[config.mk]
export PLATFORM = ihp-sg13g2
export DESIGN_NAME = block_select_encoder
export DESIGN_NICKNAME = d
export VERILOG_FILES = /design/src/rtl/block_select_encoder.sv
export SDC_FILE = /design/constraint.sdc
export NUM_CORES = 1
export LEC_CHECK = 0
export ABC_AREA = 1
export BUFFER_PORTS_ARGS = -buffer_cell sg13g2_buf_2
export CORE_MARGIN = 20
export CORE_UTILIZATION = 37
export CTS_CLUSTER_SIZE = 8
export DETAILED_ROUTE_END_ITERATION = 16
export HOLD_SLACK_MARGIN = 0.08
export PLACE_DENSITY = 0.64
export SYNTH_ARGS = -nofsm -noshare
export SYNTH_HDL_FRONTEND = slang
export SYNTH_HIERARCHICAL = 1
export SYNTH_SLANG_ARGS = --single-unit
[constraint.sdc]
create_clock -name Clk -period 1.4 [get_ports Clk]
set_input_delay 0.07 -clock Clk [delete_from_list [all_inputs] [get_ports Clk]]
set_output_delay 0.07 -clock Clk [all_outputs]
set_load 0.01 [all_outputs]
[src/rtl/block_select_encoder.sv]
// Button front end for the cat-trap game: synchronise, debounce, move a cursor, encode it, strobe Down_b.
// Build option: define CURSOR_WRAP_EN to make cursor moves wrap at the board edges instead of saturating.

module block_select_encoder_debounce #(
  parameter int DEBOUNCE_CYCLES = 500000
) (
  input  logic clk_i,
  input  logic rst_i,
  input  logic sync_i,
  input  logic sync_vld_i,
  output logic pulse_o
);
  // IDLE: released | CHK_PRESS: counting highs | PRESSED: held | CHK_REL: counting lows
  typedef enum logic [1:0] {IDLE, CHK_PRESS, PRESSED, CHK_REL} state_t;

  localparam int CW = $clog2(DEBOUNCE_CYCLES + 1);
  localparam logic [CW-1:0] CNT_LAST = CW'(DEBOUNCE_CYCLES - 1);

  state_t        state_q, state_d;
  logic [CW-1:0] cnt_q, cnt_d;
  logic          pulse_q, pulse_d;
  logic          arm_q, arm_d;

  always_ff @(posedge clk_i) begin
    if (rst_i) begin
      state_q <= IDLE;
      cnt_q   <= '0;
      pulse_q <= 1'b0;
      arm_q   <= 1'b0;
    end else begin
      state_q <= state_d;
      cnt_q   <= cnt_d;
      pulse_q <= pulse_d;
      arm_q   <= arm_d;
    end
  end

  // A press still held across reset is ignored until a valid low sample re-arms the input.
  always_comb begin
    state_d = state_q;
    cnt_d   = cnt_q;
    pulse_d = 1'b0;
    arm_d   = arm_q | (sync_vld_i & ~sync_i);
    case (state_q)
      IDLE: begin
        if (sync_i && arm_q) begin
          state_d = CHK_PRESS;
          cnt_d   = CW'(1);
        end
      end
      CHK_PRESS: begin
        if (!sync_i) begin
          state_d = IDLE;
          cnt_d   = '0;
        end else if (cnt_q == CNT_LAST) begin
          state_d = PRESSED;
          cnt_d   = '0;
          pulse_d = 1'b1;
        end else begin
          cnt_d = cnt_q + CW'(1);
        end
      end
      PRESSED: begin
        if (!sync_i) begin
          state_d = CHK_REL;
          cnt_d   = CW'(1);
        end
      end
      CHK_REL: begin
        if (sync_i) begin
          state_d = PRESSED;
          cnt_d   = '0;
        end else if (cnt_q == CNT_LAST) begin
          state_d = IDLE;
          cnt_d   = '0;
        end else begin
          cnt_d = cnt_q + CW'(1);
        end
      end
      default: begin
        state_d = IDLE;
        cnt_d   = '0;
      end
    endcase
  end

  assign pulse_o = pulse_q;
endmodule

module block_select_encoder #(
  parameter int DEBOUNCE_CYCLES = 500000,
  parameter int ROWS            = 6,
  parameter int COLS            = 7,
  parameter int INIT_ROW        = 3,
  parameter int INIT_COL        = 3
) (
  input  logic       Clk,
  input  logic       Reset,
  input  logic       BtnU,
  input  logic       BtnD,
  input  logic       BtnL,
  input  logic       BtnR,
  input  logic       BtnC,
  output logic [7:0] Block_row,
  output logic [7:0] Block_col,
  output logic       Down_b,
  output logic [2:0] Cursor_row,
  output logic [2:0] Cursor_col
);
  localparam int BTN_U = 0;
  localparam int BTN_D = 1;
  localparam int BTN_L = 2;
  localparam int BTN_R = 3;
  localparam int BTN_C = 4;

  localparam logic [2:0] ROW_MAX  = 3'(ROWS - 1);
  localparam logic [2:0] COL_MAX  = 3'(COLS - 1);
  localparam logic [2:0] ROW_INIT = 3'(INIT_ROW);
  localparam logic [2:0] COL_INIT = 3'(INIT_COL);

`ifdef CURSOR_WRAP_EN
  localparam logic [2:0] ROW_U_EDGE = ROW_MAX;
  localparam logic [2:0] ROW_D_EDGE = 3'd0;
  localparam logic [2:0] COL_L_EDGE = COL_MAX;
  localparam logic [2:0] COL_R_EDGE = 3'd0;
`else
  localparam logic [2:0] ROW_U_EDGE = 3'd0;
  localparam logic [2:0] ROW_D_EDGE = ROW_MAX;
  localparam logic [2:0] COL_L_EDGE = 3'd0;
  localparam logic [2:0] COL_R_EDGE = COL_MAX;
`endif

  function automatic logic [7:0] encode(input logic [2:0] k);
    encode = (k == 3'd0) ? 8'h00 : (8'h01 << (k - 3'd1));
  endfunction

  logic [4:0] btn_raw;
  logic [4:0] sync1_q, sync2_q;
  logic [1:0] vld_q;
  logic [4:0] pulse;

  assign btn_raw = {BtnC, BtnR, BtnL, BtnD, BtnU};

  // vld_q marks when sync2_q holds real samples again after reset.
  always_ff @(posedge Clk) begin
    if (Reset) begin
      sync1_q <= '0;
      sync2_q <= '0;
      vld_q   <= '0;
    end else begin
      sync1_q <= btn_raw;
      sync2_q <= sync1_q;
      vld_q   <= {vld_q[0], 1'b1};
    end
  end

  for (genvar i = 0; i < 5; i++) begin : g_db
    block_select_encoder_debounce #(
      .DEBOUNCE_CYCLES(DEBOUNCE_CYCLES)
    ) u_db (
      .clk_i     (Clk),
      .rst_i     (Reset),
      .sync_i    (sync2_q[i]),
      .sync_vld_i(vld_q[1]),
      .pulse_o   (pulse[i])
    );
  end

  logic [2:0] row_q, row_d;
  logic [2:0] col_q, col_d;
  logic [7:0] brow_q, bcol_q;
  logic       down_q;

  always_comb begin
    row_d = row_q;
    col_d = col_q;
    case ({pulse[BTN_U], pulse[BTN_D]})
      2'b10:   row_d = (row_q == 3'd0)    ? ROW_U_EDGE : row_q - 3'd1;
      2'b01:   row_d = (row_q == ROW_MAX) ? ROW_D_EDGE : row_q + 3'd1;
      default: row_d = row_q;
    endcase
    case ({pulse[BTN_L], pulse[BTN_R]})
      2'b10:   col_d = (col_q == 3'd0)    ? COL_L_EDGE : col_q - 3'd1;
      2'b01:   col_d = (col_q == COL_MAX) ? COL_R_EDGE : col_q + 3'd1;
      default: col_d = col_q;
    endcase
  end

  // Encoding lags the cursor by one cycle, so Down_b always carries the pre-move code.
  always_ff @(posedge Clk) begin
    if (Reset) begin
      row_q  <= ROW_INIT;
      col_q  <= COL_INIT;
      brow_q <= encode(ROW_INIT);
      bcol_q <= encode(COL_INIT);
      down_q <= 1'b0;
    end else begin
      row_q  <= row_d;
      col_q  <= col_d;
      brow_q <= encode(row_q);
      bcol_q <= encode(col_q);
      down_q <= pulse[BTN_C];
    end
  end

  assign Block_row  = brow_q;
  assign Block_col  = bcol_q;
  assign Down_b     = down_q;
  assign Cursor_row = row_q;
  assign Cursor_col = col_q;
endmodule
; After elaboration in Yosys (flattened, before gate mapping)
; Index checks and enable logic that the tools add are counted.
[totals]
ram_bits = 0
romBits = 0
mem_count = 0
register_bits = 150
latchBits = 0
[classes]
n_bitwise = 20
n_eq_ne = 46
mul = 0
n_shift = 2
n_lt_le_gt_ge = 0
mux = 79
add_sub_neg = 9
reduce_logical = 31
n_div = 0
[op_table]
columns = cell, n
row1 = $mux 19, 25
row2 = $pmux 19 s4, 5
row3 = $add 19x1->19 const B, 5
row4 = $eq 19x19->1 const B, 5
row5 = $mux 2, 30
row6 = $pmux 2 s4, 5
row7 = $ne 3x2->1 const B, 10
row8 = $eq 2x2->1 const B, 12
row9 = $reduce_and 4->1, 5
row10 = $mux 3, 6
row11 = $shl 1x3->8 const A, 2
row12 = $reduce_or 3->1, 5
row13 = $eq 2x1->1 const B, 7
row14 = $pmux 3 s2, 2
row15 = $logic_not 2->1, 5
row16 = $ne 2x1->1 const B, 5
row17 = $ne 2x2->1 const B, 5
row18 = $not 1->1, 10
row19 = $reduce_and 2->1, 5
row20 = $add 3x1->3 const B, 2
row21 = $eq 3x3->1 const B, 2
row22 = $logic_not 3->1, 2
row23 = $mux 1, 6
row24 = $sub 3x1->3 const B, 2
row25 = 5 further kinds, 19

; Longest topological paths before layout
; Gate-level depths: netlist of run 1.
[logic_depth]
ltp_word = 4
mapped_depth = 12

; Modules after synthesis
; The synthesis of run 1 kept the hierarchy.
[by_module_without_submodules]
columns = module, instances, cells_per_inst, area_per_inst_um2, seq_area_each_um2
row1 = block_select_encoder_debounce (g_db[0].u_db ...), 3, 150, 2175.4, 1126.7
row2 = block_select_encoder, 1, 142, 2694.4, 1714.6
row3 = block_select_encoder_debounce (g_db[4].u_db), 1, 152, 2220.8, 1126.7
row4 = block_select_encoder_debounce (g_db[1].u_db), 1, 154, 2219.0, 1126.7

; Worst setup path before layout of run 1
; No wires, ideal clock.
[synth_timing]
path_kind = reg-to-reg
start = register g_db[0].u_db.cnt_q[0]
end = register g_db[0].u_db.cnt_q[16]
path_buffers = 0
setup_slack_ns = 0.186
setup_time_ns = 0.121
t_arrival_ns = 1.093
stages_incl_launch_ff = 9
path_cell_list = dfrbpq_1 nand2_1 nor3_2 nand4_1 nor2_2 nand3_1 nor3_2 and2_1 nor3_2
[synth_via]
elab_chain_cells = 4
[synth_lines]
columns = element, line
row1 = "start, declared", 20  ; logic [CW-1:0] cnt_q, cnt_d;
row2 = "start signal, assigned", 32  ; cnt_q <= cnt_d;
row3 = $add 19x1->19 or $eq 19x19->1 (tied branches), --
row4 = $mux 19 *, "55, 73"
row5 = "$mux 19, on equally long branches", "70, 52"
row6 = $pmux 19 s4 *, 44  ; case (state_q)
; Every way passes the cells marked *; elsewhere a longest branch is shown, timed or not.
; A chain may end at the register's enable or synchronous reset.

; Final worst setup path of run 1
[layout_timing]
start = register g_db[4].u_db.cnt_q[5]
end = register g_db[4].u_db.cnt_q[18]
[layout_via]
elab_chain_cells = 4
[layout_lines]
columns = element, line
row1 = "start, declared", 20
row2 = "start signal, assigned", 32
row3 = $add 19x1->19 or $eq 19x19->1 (tied branches), --
row4 = $mux 19 *, "55, 73"
row5 = "$mux 19, on equally long branches", "70, 52"
row6 = $pmux 19 s4 *, 44
; Marked as above.

==> metrics.yaml, run 1 <==
status:
  status: "finished, violations left"
  violations: "fanout limit"
timing:
  hold_viol_final: 0
  fin_crit_sh_pct: 93.3
  rsz0062_at_grt: "yes"
  setup_ws_ps: 93.6
  fanout_violations: 1
  min_period_ps: 1310
  clock.fmax_mhz: 765
  drv_slew: 0
  setup-violations-final: 0
  tns_ps: 0
  skew_ps: 18.6
  tightestPinTransition_ps: 234
  maxSlewHeadroom_pct: 90.7
setup_path:
  r2r-start: "g_db[4].u_db/cnt_q[5]"
  slowest_delay_ps: 240
  cp-start-kind: "flip-flop"
  r2r_slack_ps: 90
  end_kind: "flip-flop"
  path_max_fanout: 6
  cp_data_arrival_time_ps: 1540
  reg2reg_to: "g_db[4].u_db/cnt_q[18]"
  crit_family: "simple AND/OR/NAND/NOR gates"
  cp_slowest_cell: "nor3_2"
  cp_num_buf_inv: 0
  worst_ep_required_time_ps: 1640
  path_class: "reg -> reg"
  worst-r2r-cell-count: 10
  path_cells: "nand2_2 > nor2_2 > nand2_2 > nor2_2 > nand4_1 > nor3_2 > nand3_1 > nand2b_1 > nand3_1 > a21oi_1"
synthesis:
  post_synth.cell_area_avg_um2: 15.2
  synth_top_area_share_pct: 53.8
  synthCells: 898
  synth_area_leaders: "dfrbpq_1, nor2_1, nand2_1, inv_1, nor3_1"
  ys_seq_area_share_pct: 53.8
  ys_warn_count: 8
  synth_area_um2: 13700
  ys_types: 34
  synth_top_cell_by_area: "dfrbpq_1"
  synthFlopType: "dfrbpq_1"
  ys_ff_latch: 150
clock_network:
  numCtsBuffers: 49
  clockBufferDepth: 3
  cts_root_buffer: "buf_8"
  clkTransAtPathRegs_ps: 30
  cts.sinks: 150
  clock_latency_ps: 380
  cts_tree: "done"
  cts_max_level: 5
grt:
  grt_usage_pct: 5.15
  antenna_found_initial: 0
  grt_first_pass_wirelength_um: 34500
  first_global_vias: 6267
  grt_max_degree: 17
  grt_overflow_total: 0
hold_path:
  hold_path_depth: 3
  hp-start: "BtnD"
  hp-class: "in -> reg"
  whs_endpoint: "sync1_q[1]"
layout:
  fin_area_um2: 17000
  area_growth_pct: 24.4
  final_core_util_pct: 46.9
  antenna_cells: 0
  drive_gt1_share_pct: 12.6
  layout_commonest_cell: "nor2_1"
  final_nets: 1189
  final_cell_mix: "nor2_1, tiehi, dfrbpq_1"
job:
  timing.max_cap.violations: 0
floorplanning:
  io_pins: 30
  coreArea_um2: 36200
  die_w_um: 232
  die_h_um: 232
  tap-cell-count: 0
  rows: 50
  dieArea_um2: 53900
  initial_core_util_pct: 37.7
placement:
  pre_cts_slack_ps: 73.9
  io_buffers: 29
  dp_hpwl_um: 15100
  routabilityCongestion: 0.477
  place_area_um2: 15100
pwr:
  p_per_area_nw_per_um2: 641
  p_total_uw: 10900
  vdd_ir_drop_max_mv: 12.4
  cellLeakagePower_uw: 1.26
routing:
  detail_route.first_pass.iterations: 4
  wl_per_cell_um: 17.0
  drt_first_iter_violations: 257
  vias: 6149
  via_per_inst: 5.17
  wl_um: 20200
  postRouteAntennaNets: 0
  drc_errors: 0
-- cells in the mapped netlist (3+ instances only) --
library cell  number
nor4_1            21
inv_1            124
nand4_1           24
nor3_1            68
dfrbpq_1         150
inv_2              3
buf_1              7
nor2b_1           22
a221oi_1           5
nor3_2            15
buf_4              3
nand3_1           41
and2_1            18
a22oi_1            8
tiehi              6
nand2b_1           4
and3_1             9
o21ai_1           26
nand2_2           12
nand2_1           96
nand3b_1           4
a21oi_1           50
nor2_1           158
nor2_2            11
-- flip-flops by register name, indices dropped and copies added (netlist names), 3 cells and up --
signal	count
g_db.u_db/state_q	10
Cursor_col	3
sync1_q	5
g_db.u_db/arm_q	5
Cursor_row	3
g_db.u_db/pulse_o	5
Block_col	8
sync2_q	5
Block_row	8
g_db.u_db/cnt_q	95
-- repair_timing --
item,in CTS,in global routing
endpoints found under the setup margin,0,28
hold buffers,6,0
resized for setup,0,17
setup buffers,0,19
hold endpoints to repair,21,0
-- layer usage --
metal | wire, µm | global-route usage [%]
Metal5 | 0 | 0
Metal4 | 182 | 0
Metal3 | 8980 | 8.37
Metal2 | 11000 | 12.7
-- logic make-up after synthesis --
family,Yosys count,synth area share (%)
AOI/OAI and AO/OA,89,6.21
xor gates and xnor gates,3,0.319
buffers and inverters,142,6.83
DFF,150,53.8
other,7,0.372
and+or+nand+nor,507,32.5
-- through the flow --
stage,hold WS [ps],instances
after floorplan,123,1043
after global placement,227,1106
after detailed placement,227,1106
after CTS,213,1171
after global routing,176,1190
final,229,1190
-- worst reg2reg max path, stage delays in order, from the launching register on --
cell and delay (ps):
dfrbpq_1 220, nand2_2 70, nor2_2 70, nand2_2 50, nor2_2 60, nand4_1 150, nor3_2 240, nand3_1 130
nand2b_1 60, nand3_1 70, a21oi_1 70
-- how the worst max path moves through the flow --
stage | from | endpoint | slack (ps) | depth (start not counted)
after CTS | g_db[3].u_db/cnt_q[0] | g_db[3].u_db/cnt_q[16] | 60 | 8
final | g_db[4].u_db/cnt_q[5] | g_db[4].u_db/cnt_q[18] | 90 | 10
after detailed placement | g_db[3].u_db/cnt_q[0] | g_db[3].u_db/cnt_q[16] | 70 | 8
after floorplan | g_db[0].u_db/cnt_q[0] | g_db[0].u_db/cnt_q[16] | 190 | 8
after global routing | g_db[3].u_db/cnt_q[3] | g_db[3].u_db/cnt_q[15] | -40 | 10
after global placement | g_db[1].u_db/cnt_q[15] | g_db[1].u_db/state_q[1] | 130 | 8
-- power breakdown --
group | switching (µW) | internal (µW)
clock | 1440 | 3400
combinational | 148 | 55.1
sequential | 15.2 | 5820
-- layout make-up --
type / instances / area (µm²)
Sequential cell: 150 / 7360
Fill cell: 2205 / 19200
Timing Repair Buffer: 102 / 885
Tie cell: 152 / 1100
Clock buffer: 49 / 1500
Clock inverter: 10 / 54.4
Multi-Input combinational cell: 599 / 5370
Inverter: 128 / 715
Note: power is estimated with default switching activity, not from simulation.
==> run 2: changes to the inputs <==
RECOVER_POWER = 50   (was unset)
==> run 2 against run 1 <==
Register-to-register slack about the same. Hold slack worse by 0.80 ps. Setup slack better by 2.1 ps. Global-route usage unchanged. First-iteration DRC count up 2.3%. The run still ends with fanout limit unresolved. Sequential share of layout area up 0.16 points. Utilization down 0.17 points. Critical endpoint unchanged. Clock power about the same. Routed wire length down 0.13%. Critical path depth unchanged. Sequential cell count unchanged. Clock skew up 0.65 ps.
==> metrics.yaml, run 2 (same netlist as run 1, synthesis figures left out) <==
timing:
  fin_crit_sh_pct: 93.2
  tns_ps: 0
  min_period_ps: 1300
  maxSlewHeadroom_pct: 90.7
  fanout_violations: 1
  skew_ps: 19.3
  setup-violations-final: 0
  hold_viol_final: 0
  setup_ws_ps: 95.6
  rsz0062_at_grt: "yes"
  drv_slew: 0
  clock.fmax_mhz: 767
  tightestPinTransition_ps: 234
placement:
  dp_hpwl_um: 15100
  pre_cts_slack_ps: 73.9
  dp.cells: 1106
  routabilityCongestion: 0.477
  io_buffers: 29
floorplanning:
  die_h_um: 232
  initial_core_util_pct: 37.7
  coreArea_um2: 36200
  dieArea_um2: 53900
  rows: 50
  io_pins: 30
  tap-cell-count: 0
  die_w_um: 232
grt:
  grt_max_degree: 17
  grt_usage_pct: 5.15
  antenna_found_initial: 0
  grt_overflow_total: 0
  first_global_vias: 6267
  grt_first_pass_wirelength_um: 34500
layout:
  final_nets: 1189
  layout.cells.non_filler: 1190
  largest-register: "g_db.u_db/cnt_q"
  drive_gt1_share_pct: 10.0
  fillers: 2219
  final_cell_mix: "nor2_1, tiehi, dfrbpq_1"
  area_growth_pct: 23.9
  top_regs: "g_db.u_db/cnt_q x95, g_db.u_db/state_q x10"
  antenna_cells: 0
  largest_reg_flops: 95
  layout_commonest_cell: "nor2_1"
routing:
  wl_um: 20100
  postRouteAntennaNets: 0
  via_per_inst: 5.16
  vias: 6141
  drt_first_iter_violations: 263
  drc_errors: 0
  wl_per_cell_um: 16.9
  detail_route.first_pass.iterations: 4
setup_path:
  worst_ep_required_time_ps: 1640
  path_max_fanout: 6
  cp_data_arrival_time_ps: 1540
  cp-start-kind: "flip-flop"
  cp_slowest_cell: "nor3_2"
  path_cells: "nand2_2 > nor2_2 > nand2_2 > nor2_2 > nand4_1 > nor3_2 > nand3_1 > nand2b_1 > nand3_1 > a21oi_1"
  path_class: "reg -> reg"
  slowest_delay_ps: 240
  end_kind: "flip-flop"
clock_network:
  clkTransAtPathRegs_ps: 30
  cts_tree: "done"
  clock_latency_ps: 380
  clockBufferDepth: 3
  cts_root_buffer: "buf_8"
  cts_max_level: 5
  numCtsBuffers: 49
  cts.sinks: 150
status:
  violations: "fanout limit"
  status: "finished, violations left"
pwr:
  switchingPower_uw: 1610
  p_int_uw: 9280
  p_total_uw: 10900
  seqPwrFrac_pct: 53.6
  vdd_ir_drop_max_mv: 12.4
  pwr-share-comb_pct: 1.8
  p_per_area_nw_per_um2: 643
  clockPowerShare_pct: 44.5
  cellLeakagePower_uw: 1.26
  swShare_pct: 14.8
job:
  timing.max_cap.violations: 0
hold_path:
  hp-class: "in -> reg"
[run 2: per-layer routing]
metal   wire, µm  track usage [%]  vias to the layer above  share of wire, %
Metal1         -                -                     3487                 -
Metal2     11000             12.7                     2602                55
Metal3      8940             8.37                       52                44
Metal4       210                0                        0               1.0
Metal5         0                0                        -                 0
[run 2: final timing paths]
path | start | end | slack (ps) | cells after the start
worst max register to register | g_db[4].u_db/cnt_q[5] | g_db[4].u_db/cnt_q[18] | 100 | 10
worst min-delay path | BtnD | sync1_q[1] | 230 | 3
worst max-delay path | g_db[4].u_db/cnt_q[5] | g_db[4].u_db/cnt_q[18] | 100 | 10
worst min register to register | g_db[4].u_db/pulse_o | Down_b | 240 | 1
[run 2: through the flow]
| stage | hold WS [ps] | instance area (µm²) | util [%] |
|---|---|---|---|
| 4_1_cts | 213 | 16800 | 46.4 |
| 5_1_grt | 176 | 16900 | 46.8 |
| 2_1_floorplan | 123 | 14700 | - |
| 6_report | 229 | 16900 | 46.8 |
| 3_5_place_dp | 227 | 15100 | 41.8 |
| 3_3_place_gp | 227 | 15100 | 41.8 |
[run 2: power groups by stage]
stage | combinational, µW | sequential [µW] | clock (µW)
after floorplan | 131 | 5880 | 0
after global placement | 188 | 5880 | 0
after detailed placement | 189 | 5880 | 0
after CTS | 200 | 5840 | 4930
after global routing | 236 | 5840 | 5150
final | 201 | 5840 | 4850
[run 2: layout make-up]
class / count / area [µm²] / area share [%]
flip-flops and latches: 150 / 7360 / 43.5
multi-input cells: 599 / 5360 / 31.6
clock inverters: 10 / 54.4 / 0.322
inverters: 128 / 713 / 4.21
tie cells: 152 / 1100 / 6.52
clock buffers: 49 / 1500 / 8.89
repair buffers: 102 / 836 / 4.94
[run 2: worst max-delay path, delay by kind of cell (launching register included)]
kind | cells | cell delay (ps)
flip-flops | 1 | 220
AND/OR/NAND/NOR | 9 | 900
AO/OA/AOI/OAI | 1 | 70
[run 2: repair_timing]
item                                    4_1_cts  5_1_grt
endpoints found under the hold margin        21        0
gates resized for setup                       0       17
hold buffers                                  6        0
endpoints found under the setup margin        0       28
setup buffers                                 0       19
==> run 3: changes to the inputs <==
CORE_ASPECT_RATIO = 1.25   (was unset)
HOLD_SLACK_MARGIN = 0.15   (was 0.08)
==> run 3 against run 2 <==
The run still ends with fanout limit unresolved. Global-route usage increased by 0.15 points. Power rose by 0.31%. Routed wire length is 3.2% higher. Critical endpoint is now g_db[2].u_db/cnt_q[17]. Highest routed layer is now Metal5.
==> metrics.yaml, run 3 (same netlist as run 1, synthesis figures left out) <==
grt:
  first_global_vias: 6030
  antenna_found_initial: 0
  grt_usage_pct: 5.30
  grt_first_pass_wirelength_um: 34600
  grt_overflow_total: 0
  grt_max_degree: 17
layout:
  largest-register: "g_db.u_db/cnt_q"
  drive_gt1_share_pct: 10.4
  layout.cells.non_filler: 1185
  final_core_util_pct: 46.6
  area_growth_pct: 23.7
  top_regs: "g_db.u_db/cnt_q x95, g_db.u_db/state_q x10"
  final_cell_mix: "nor2_1, tiehi, dfrbpq_1"
  fin_area_um2: 16900
  antenna_cells: 0
  largest_reg_flops: 95
  layout_commonest_cell: "nor2_1"
  final_nets: 1184
clock_network:
  clockBufferDepth: 3
  cts_root_buffer: "buf_8"
  clkTransAtPathRegs_ps: 20
  clock_latency_ps: 370
  cts_tree: "done"
  cts_max_level: 5
  cts.sinks: 150
  numCtsBuffers: 49
floorplanning:
  die_h_um: 255
  initial_core_util_pct: 37.7
  tap-cell-count: 0
  die_w_um: 212
  io_pins: 30
  rows: 56
  dieArea_um2: 54000
  coreArea_um2: 36300
hold_path:
  hp-class: "in -> reg"
placement:
  routabilityCongestion: 0.481
  dp_hpwl_um: 15400
  dp.cells: 1104
  place_area_um2: 15100
  io_buffers: 29
routing:
  detail_route.first_pass.iterations: 4
  via_per_inst: 5.22
  vias: 6187
  wl_um: 20800
  drc_errors: 0
  wl_per_cell_um: 17.5
  postRouteAntennaNets: 0
  drt_first_iter_violations: 288
setup_path:
  slowest_delay_ps: 190
  cp_slowest_cell: "dfrbpq_1"
  path_max_fanout: 3
  cp_data_arrival_time_ps: 1610
  path_class: "reg -> reg"
  path_cells: "nand3_1 > nor3_2 > nand4_1 > buf_2 > nor3_2 > buf_2 > a21oi_1 > nand3b_1 > a21oi_1"
  cp-start-kind: "flip-flop"
  end_kind: "flip-flop"
  worst_ep_required_time_ps: 1640
timing:
  maxSlewHeadroom_pct: 91.2
  clock.fmax_mhz: 731
  hold_viol_final: 0
  fanout_violations: 1
  min_period_ps: 1370
  fin_crit_sh_pct: 97.7
  skew_ps: 5.67
  drv_slew: 0
  tightestPinTransition_ps: 221
  fin_hold_ws_ps: 226
  rsz0062_at_grt: "yes"
  setup-violations-final: 0
pwr:
  seqPwrFrac_pct: 53.5
  clockPowerShare_pct: 44.7
  cellLeakagePower_uw: 1.28
  vdd_ir_drop_max_mv: 10.9
  swShare_pct: 15.0
  pwr-share-comb_pct: 1.8
  p_int_uw: 9280
  switchingPower_uw: 1640
  p_total_uw: 10900
  p_per_area_nw_per_um2: 646
status:
  status: "finished, violations left"
  violations: "fanout limit"
job:
  timing.max_cap.violations: 0
## run 3: cell types whose count changed in the layout (fill, tap and decap cells not counted), sizes merged
cell and change:
buf -5
## run 3: routing by layer
metal	global-route usage, %	wire length (µm)	up-vias
Metal4	0	402	2
Metal1	-	-	3487
Metal3	7.87	8420	85
Metal5	0	15	-
Metal2	14.0	12000	2613
## run 3: repair_timing
action	in CTS	in global routing
hold buffers	6	0
hold endpoints to repair	24	0
setup endpoints to repair	0	17
resized for setup	0	21
setup buffers	0	16
## run 3: path summary, 6_finish.rpt
check / from / endpoint / slack (ps) / cells after the start
worst max-delay path: g_db[2].u_db/cnt_q[4] / g_db[2].u_db/cnt_q[17] / 30 / 9
worst min-delay path: BtnC / sync1_q[4] / 230 / 3
worst max register to register: g_db[2].u_db/cnt_q[4] / g_db[2].u_db/cnt_q[17] / 30 / 9
worst min register to register: sync1_q[4] / sync2_q[4] / 250 / 1
## run 3: critical path, delay by kind of cell (launching register included)
kind            cells  cell delay [ps]
simple gates        5              680
flops               1              190
compound gates      2              130
buf+inv             2              240
## run 3: per-stage QoR
stage | TNS [ps] | worst slack [ps]
finish | 0 | 32.4
global route | -193 | -54.5
CTS | 0 | 22.7
detailed placement | 0 | 79.6
global placement | 0 | 112
floorplan | 0 | 186
## run 3: power groups by stage
stage / combinational, µW / clock (µW) / sequential (µW)
6_report: 199 / 4890 / 5840
5_1_grt: 231 / 5200 / 5840
4_1_cts: 198 / 4970 / 5840
3_5_place_dp: 187 / 0 / 5880
3_3_place_gp: 187 / 0 / 5880
2_1_floorplan: 131 / 0 / 5880
## run 3: area by class of cell
class / count / area, µm²
clock buffers: 49 / 1500
clock inverters: 10 / 54.4
fillers: 2195 / 19400
inverters: 128 / 713
multi-input cells: 599 / 5360
flip-flops and latches: 150 / 7360
tie cells: 152 / 1100
repair buffers: 97 / 800
